[config.mk]
export PLATFORM = ihp-sg13g2
export DESIGN_NAME = mux_scan_ctrl_flat
export DESIGN_NICKNAME = d
export VERILOG_FILES = /design/src/rtl/mux_scan_pkg.sv /design/src/rtl/mux_scan_ctrl_if.sv /design/src/rtl/mux_scan_dwell_cnt.sv /design/src/rtl/mux_scan_ctrl.sv /design/src/flat_wrapper.sv
export SDC_FILE = /design/constraint.sdc
export NUM_CORES = 1
export LEC_CHECK = 0
export ABC_AREA = 1
export ABC_CLOCK_PERIOD_IN_PS = 2100
export BUFFER_PORTS_ARGS = -buffer_cell sg13g2_buf_2
export CAP_MARGIN = 30
export CORE_MARGIN = 24
export CORE_UTILIZATION = 40
export CTS_BUF_LIST = sg13g2_buf_4
export DETAILED_ROUTE_END_ITERATION = 8
export GPL_TIMING_DRIVEN = 0
export SLEW_MARGIN = 20
export SYNTH_ARGS = -nofsm -noshare
export SYNTH_HDL_FRONTEND = slang
export SYNTH_SLANG_ARGS = --single-unit
[constraint.sdc]
create_clock -name clk -period 2.1 [get_ports clk]
set_input_delay 0.42 -clock clk [delete_from_list [all_inputs] [get_ports clk]]
set_output_delay 0.42 -clock clk [all_outputs]
set_load 0.02 [all_outputs]
[src/rtl/mux_scan_pkg.sv]
// mux_scan_pkg: shared states, geometry and counter-width helper for the mux scan controller
package mux_scan_pkg;
  typedef enum logic [1:0] {IDLE = 2'd0, SCAN = 2'd1, VALID = 2'd2} state_t;
  localparam int NUM_BANKS = 4;
  localparam int LANES     = 4;
  localparam int FRAME_W   = 16;
  localparam int DWELL_MAX = 16;
  function automatic int cnt_w(input int d);
    return d > 1 ? $clog2(d) : 1;
  endfunction
endpackage

[src/rtl/mux_scan_ctrl_if.sv]
// mux_scan_ctrl_if: scan-controller bus; frame_parity exists only with SCAN_PARITY_EN
interface mux_scan_ctrl_if;
  logic        start;
  logic [1:0]  selector;
  logic        y0, y1, y2, y3;
  logic [15:0] frame;
  logic        frame_valid;
  logic        frame_ready;
  logic        busy;
`ifdef SCAN_PARITY_EN
  logic        frame_parity;
`endif
  modport slave (
    input  start, y0, y1, y2, y3, frame_ready,
    output selector, frame, frame_valid, busy
`ifdef SCAN_PARITY_EN
    , frame_parity
`endif
  );
  modport master (
    output start, y0, y1, y2, y3, frame_ready,
    input  selector, frame, frame_valid, busy
`ifdef SCAN_PARITY_EN
    , frame_parity
`endif
  );
endinterface

[src/rtl/mux_scan_dwell_cnt.sv]
// mux_scan_dwell_cnt: per-bank dwell counter with bank index and last-cycle strobe
module mux_scan_dwell_cnt
  import mux_scan_pkg::*;
#(
  parameter int DWELL = 1
) (
  input  logic                         clk,
  input  logic                         rst,
  input  logic                         i_clr,
  input  logic                         i_en,
  output logic [$clog2(NUM_BANKS)-1:0] o_bank,
  output logic                         o_last
);
  localparam int CW = cnt_w(DWELL);
  logic [CW-1:0]                r_dwell;
  logic [$clog2(NUM_BANKS)-1:0] r_bank;
  assign o_bank = r_bank;
  assign o_last = i_en && r_dwell == CW'(DWELL - 1);
  // bank only rolls over on the final capture, which also ends the scan
  always_ff @(posedge clk) begin
    if (rst || i_clr) begin
      r_dwell <= '0;
      r_bank  <= '0;
    end else if (o_last) begin
      r_dwell <= '0;
      r_bank  <= r_bank + 1'b1;
    end else if (i_en) begin
      r_dwell <= r_dwell + 1'b1;
    end
  end
endmodule

[src/rtl/mux_scan_ctrl.sv]
// mux_scan_ctrl: scans four mux banks into a 16-bit frame with valid/ready output
// SCAN_PARITY_EN adds a registered frame_parity output
module mux_scan_ctrl
  import mux_scan_pkg::*;
#(
  parameter int DWELL = 1
) (
  input logic            clk,
  input logic            rst,
  mux_scan_ctrl_if.slave bus
);
  localparam logic [1:0] ST_IDLE  = IDLE;
  localparam logic [1:0] ST_SCAN  = SCAN;
  localparam logic [1:0] ST_VALID = VALID;
  logic [1:0]         r_state, w_next, w_bank;
  logic               w_last, w_hs, w_clr;
  logic [FRAME_W-1:0] r_frame, w_frame;
  assign w_hs  = r_state == ST_VALID && bus.frame_ready;
  assign w_clr = bus.start && (r_state == ST_IDLE || w_hs);
  mux_scan_dwell_cnt #(.DWELL(DWELL)) u_cnt (
    .clk    (clk),
    .rst    (rst),
    .i_clr  (w_clr),
    .i_en   (r_state == ST_SCAN),
    .o_bank (w_bank),
    .o_last (w_last)
  );
  always_comb begin
    w_next = r_state == ST_IDLE ? (bus.start ? ST_SCAN : ST_IDLE) :
             r_state == ST_SCAN ? (w_last && w_bank == 2'd3 ? ST_VALID : ST_SCAN) :
             w_hs               ? (bus.start ? ST_SCAN : ST_IDLE) : ST_VALID;
    w_frame = r_frame;
    if (w_last) w_frame[w_bank*LANES +: LANES] = {bus.y3, bus.y2, bus.y1, bus.y0};
  end
  always_ff @(posedge clk) begin
    if (rst) begin
      r_state <= ST_IDLE;
      r_frame <= '0;
    end else begin
      r_state <= w_next;
      r_frame <= w_frame;
    end
  end
`ifdef SCAN_PARITY_EN
  logic r_parity;
  always_ff @(posedge clk) r_parity <= rst ? 1'b0 : ^w_frame;
  assign bus.frame_parity = r_parity;
`endif
  assign bus.selector    = r_state == ST_SCAN ? w_bank : 2'd0;
  assign bus.frame       = r_frame;
  assign bus.frame_valid = r_state == ST_VALID;
  assign bus.busy        = r_state != ST_IDLE;
endmodule

[src/flat_wrapper.sv]
// flat-port wrapper written by rule: the top's interface ports become plain ports
module mux_scan_ctrl_flat import mux_scan_pkg::*;
#(
  parameter int DWELL = 1
)
  (clk, rst, bus_start, bus_y0, bus_y1, bus_y2, bus_y3, bus_frame_ready, bus_selector, bus_frame, bus_frame_valid, bus_busy);
  mux_scan_ctrl_if bus_i ();
  input logic clk;
  input logic rst;
  input wire logic [$bits(bus_i.start)-1:0] bus_start;
  input wire logic [$bits(bus_i.y0)-1:0] bus_y0;
  input wire logic [$bits(bus_i.y1)-1:0] bus_y1;
  input wire logic [$bits(bus_i.y2)-1:0] bus_y2;
  input wire logic [$bits(bus_i.y3)-1:0] bus_y3;
  input wire logic [$bits(bus_i.frame_ready)-1:0] bus_frame_ready;
  output wire logic [$bits(bus_i.selector)-1:0] bus_selector;
  output wire logic [$bits(bus_i.frame)-1:0] bus_frame;
  output wire logic [$bits(bus_i.frame_valid)-1:0] bus_frame_valid;
  output wire logic [$bits(bus_i.busy)-1:0] bus_busy;
  assign bus_i.start = bus_start;
  assign bus_i.y0 = bus_y0;
  assign bus_i.y1 = bus_y1;
  assign bus_i.y2 = bus_y2;
  assign bus_i.y3 = bus_y3;
  assign bus_i.frame_ready = bus_frame_ready;
  assign bus_selector = bus_i.selector;
  assign bus_frame = bus_i.frame;
  assign bus_frame_valid = bus_i.frame_valid;
  assign bus_busy = bus_i.busy;
  mux_scan_ctrl #(.DWELL(DWELL)) u_core (.clk(clk), .rst(rst), .bus(bus_i));
endmodule
### Word level (Yosys, flattened, before mapping)

Index checks and enable logic that the tools add are counted.

| word-level totals | value |
|---|---|
| bits of input ports | 8 |
| bits in registers | 21 |

| cells by class | value |
|---|---|
| reduce and logical (&&, ||, !) cells | 9 |
| mux-type cells | 7 |
| $add $sub $neg | 3 |
| shifts and indexed selects | 2 |
| bitwise logic cells | 1 |
| equal/unequal tests | 3 |

Operators with widths:

| kind | count |
|---|---|
| $neg A4 Y34 | 1 |
| $shift A4 B34 Y16 const A | 1 |
| $shiftx A4 B34 Y16 | 1 |
| $bwmux W16 | 1 |
| $mux W2 | 5 |
| $eq A2 B2 Y1 const B | 2 |
| $logic_and A1 B1 Y1 | 4 |
| $add A2 B1 Y2 const B | 1 |
| $eq A2 B1 Y1 const B | 1 |
| $logic_not A2 Y1 | 1 |
| $logic_or A1 B1 Y1 | 2 |
| $reduce_bool A2 Y1 | 1 |
| $reduce_or A2 Y1 | 1 |
| $add A1 B1 Y1 const B | 1 |
| $mux W1 | 1 |
| $not A1 Y1 | 1 |

### Logic depth before layout (Yosys ltp)

| depth | value |
|---|---|
| depth in word-level cells | 6 |
| gate-level depth with buffers | 6 |

### Modules after synthesis

A second synthesis with hierarchy kept.

| unflattened totals | value |
|---|---|
| cell total of the unflattened synthesis | 116 |
| area, all modules | 1,854.3 um2 |

By module, submodules not included:

| module | seq. area each (um2) | instances | cells each | area each (um2) |
|---|---|---|---|---|
| mux_scan_ctrl | 881.8 | 1 | 100 | 1,582.2 |
| mux_scan_dwell_cnt | 147.0 | 1 | 16 | 272.2 |

### Worst setup path after synthesis

No wires, ideal clock.

| timing path | value |
|---|---|
| kind | register to output |
| start point | register u_core.r_state[0] |
| end point | output bus_selector[0] |
| data required time | 1.680 ns |
| data arrival time | 0.549 ns |
| path slack | 1.131 ns |
| path buffers | 0 |
| stages on the path, launching flop included | 5 |
| cell sequence | dfrbpq_1 > inv_4 > nor2_1 > inv_1 > nor2_1 |

| on the way | value |
|---|---|
| word-level cells in the longest chain between the ends | 2 |

RTL lines:

| element | RTL line | text |
|---|---|---|
| start: declaration | mux_scan_ctrl.sv:15 | `logic [1:0] r_state, w_next, w_bank;` |
| start signal: assignment | mux_scan_ctrl.sv:40 | `r_state <= w_next;` |
| $eq A2 B1 Y1 | mux_scan_ctrl.sv:49 | `assign bus.selector = r_state == ST_SCAN ? w_bank : 2'd0;` |
| $mux W2 | mux_scan_ctrl.sv:49 |  |
| end: declaration | flat_wrapper.sv:16 | `output wire logic [$bits(bus_i.selector)-1:0] bus_selector;` |

Every way passes these cells.

### Final worst setup path

| timing path | value |
|---|---|
| start point | register u_core.r_state[0] |
| end point | output bus_selector[1] |

The elaborated chain is that of the path after synthesis.

==> run metrics <==
first-pass GRT wire length 5.75 mm; hold depth 2; CTS-repair resized insts 0; top fanout value on the critical path 5; leading post-synthesis cells by cell area dfrbpq_1 (53%), nand2_1 (8.2%), nand3_1 (8.0%); max-fanout violation count 0; Final nets 196; Worst Reg2Reg Path Length in Cells 7; DP HPWL 2.93 mm; fraction of layout instances using a drive strength above 1 20.6%; clk sink count 21; Starting Density 43.6%; Site Rows 17; Fmax achieved 804 MHz; CTS tree built; kind of start point of the critical path flip-flop; r2r startpoint u_core.r_state[0]; worst path required time 1.68 ns; FF-to-FF End u_core.bus.frame[8]; number of distinct library cells after synthesis 18; RSZ-0062 raised after global routing false; crit path kind flip-flop to primary output; worst min path class flip-flop to flip-flop; minimum clock period 1.24 ns; initial antenna violation count 0; routed wire length 3.52 mm; hold_ws 0.327 ns; CTS root buf buf_4; routed vias 897; outcome finished clean; Die Width 118 um; Sum Neg Setup Slack 0 ns; drt initial violations 41; PortBufs 27; Reg clk slew, reported paths 0.04 ns; DIE AREA 0.0138 mm^2; kind of end point of the critical path primary output; largest net degree at the start of global routing 9; WL/cell 18.6 um; tap cells 0; Die Y 118 um; H-tree Lvls 2; largest area contributor in the netlist dfrbpq_1; sequential share of the synthesized area 53.1%; Worst Path Arrival 0.82 ns; CTS buffer count 5; Placeable Area 0.00444 mm^2; vias in the first global route 974; final setup violation count 0; Worst Hold Endpoint u_core.u_cnt.r_dwell; Final Hold Viols 0; Final ANT Viol Nets 0; fin crit share 59.3%; fill count 273; gpl congestion 0.517; Syn Inst Count 130; flop-to-flop setup slack 1.07 ns; Post-CTS Repair Setup Buffers 0; Antenna Cells 0; flop and latch count out of synthesis 21; PD cells 342 mW/mm^2; post-synth top area share 53.1%; Via density 4.75; deepest clock path buffer count 2; Worst-Skew Late Latency 0.19 ns; Detailed Routing Iterations Pass 1 4; Multi-input gate area 787 um^2; skew final 0.00271 ns; GRT overflow 0; Netlist Area Pre-Place 0.00194 mm^2; FF+latch area 0.00103 mm^2; Slew headroom 90.5%; worst IR drop on VDD 0.00469 V; Hold Path Origin u_core.u_cnt.r_dwell; Worst-Margin Slew 0.238 ns; area delta synth->final 26.2%; Synthesis Warnings 1; hold_buf cts 0; maxcap violations 0; leakage 133 nW; Post-Syn Area per Cell 14.9 um^2; Slew Viols, Final 0; All-Layer GR Usage 3.78%; # IOs 28; DRC Markers 0
==> sequential cells by signal, indices dropped and copies added (netlist names) <==
| signal | count |
|---|---|
| u_core.u_cnt.r_dwell | 1 |
| u_core.r_state | 2 |
| u_core.bus.frame | 16 |
| u_core.u_cnt.o_bank | 2 |
==> metrics by stage <==
stage	power (W)	cells	setup slack [ns]	cell area, um^2	utilization (%)
2_1_floorplan	0.000634	150	1.13	2080	-
3_3_place_gp	0.000659	177	1.00	2330	52.4
3_5_place_dp	0.000663	181	0.855	2360	53.0
4_1_cts	0.000845	189	0.851	2440	55.0
5_1_grt	0.000869	189	0.763	2440	55.0
6_report	0.000835	189	0.856	2440	55.0
==> cells by family (layout without fill, tap and decap cells) <==
group	after synthesis	count (layout)	share of synthesized area (%)
other	1	21	0.375
AND/OR/NAND/NOR	86	86	38.1
buffers and inverters	17	56	5.81
AO/OA/AOI/OAI	4	4	1.87
XOR/XNOR	1	1	0.750
flip-flops	21	21	53.1
==> routing by layer <==
metal	GRT usage (%)	routed length, um	vias up
Metal1	-	-	517
Metal2	9.46	1870	370
Metal3	6.04	1600	10
Metal4	0	45	0
Metal5	0	0	-
==> worst max-delay path by stage <==
stage,start,endpoint,slack [ns],cells past startpoint
after floorplan,u_core.r_state[0],bus_selector[0],1.13,4
after global placement,rst,u_core.bus.frame[0],1.00,5
after detailed placement,rst,u_core.bus.frame[2],0.86,7
after CTS,u_core.r_state[0],bus_selector[1],0.85,5
after global routing,u_core.r_state[0],bus_selector[1],0.76,5
final,u_core.r_state[0],bus_selector[1],0.86,5
==> area by class of cell <==
cell class | instances | share of cell area [%]
Clock inverter | 3 | 0.668
Timing Repair Buffer | 31 | 11.2
Sequential cell | 21 | 42.1
Clock buffer | 5 | 2.97
Multi-Input combinational cell | 91 | 32.2
Tie cell | 21 | 6.24
Inverter | 14 | 3.34
Buffer | 3 | 1.26
==> placed cells by master (no fill, tap or decap) <==
cell type	netlist	final
a21oi_1	3	3
xnor2_1	1	1
tiehi	1	21
nand2_2	3	3
inv_1	13	16
buf_1	1	5
inv_4	1	1
nor3_2	1	1
dfrbpq_1	21	21
o21ai_1	1	1
nor2b_1	16	16
buf_2	1	28
nand2_1	22	22
nand3_1	17	17
nor3_1	2	2
nand2b_1	16	16
nor2_1	9	9
buf_4	1	6
==> worst max-delay path, cell delays in order (launching register included) <==
cell and delay, ns:
dfrbpq_1 0.21, inv_4 0.05, nor2_1 0.13, inv_1 0.07, nor2_1 0.06, buf_2 0.11
==> synth_stat cells <==
library cell	count
nor2b_1	16
nand2_1	22
nand2b_1	16
o21ai_1	1
nor3_2	1
tiehi	1
a21oi_1	3
buf_2	1
buf_4	1
inv_4	1
nor3_1	2
nand3_1	17
nand2_2	3
inv_1	13
xnor2_1	1
dfrbpq_1	21
nor2_1	9
buf_1	1
==> report_power, final <==
part	switching [W]	total, W	internal (W)
clock network	0.0000874	0.000179	0.0000919
logic	0.0000519	0.0000894	0.0000374
registers	0.00000623	0.000567	0.000560
Power figures use the tool's default switching activity.
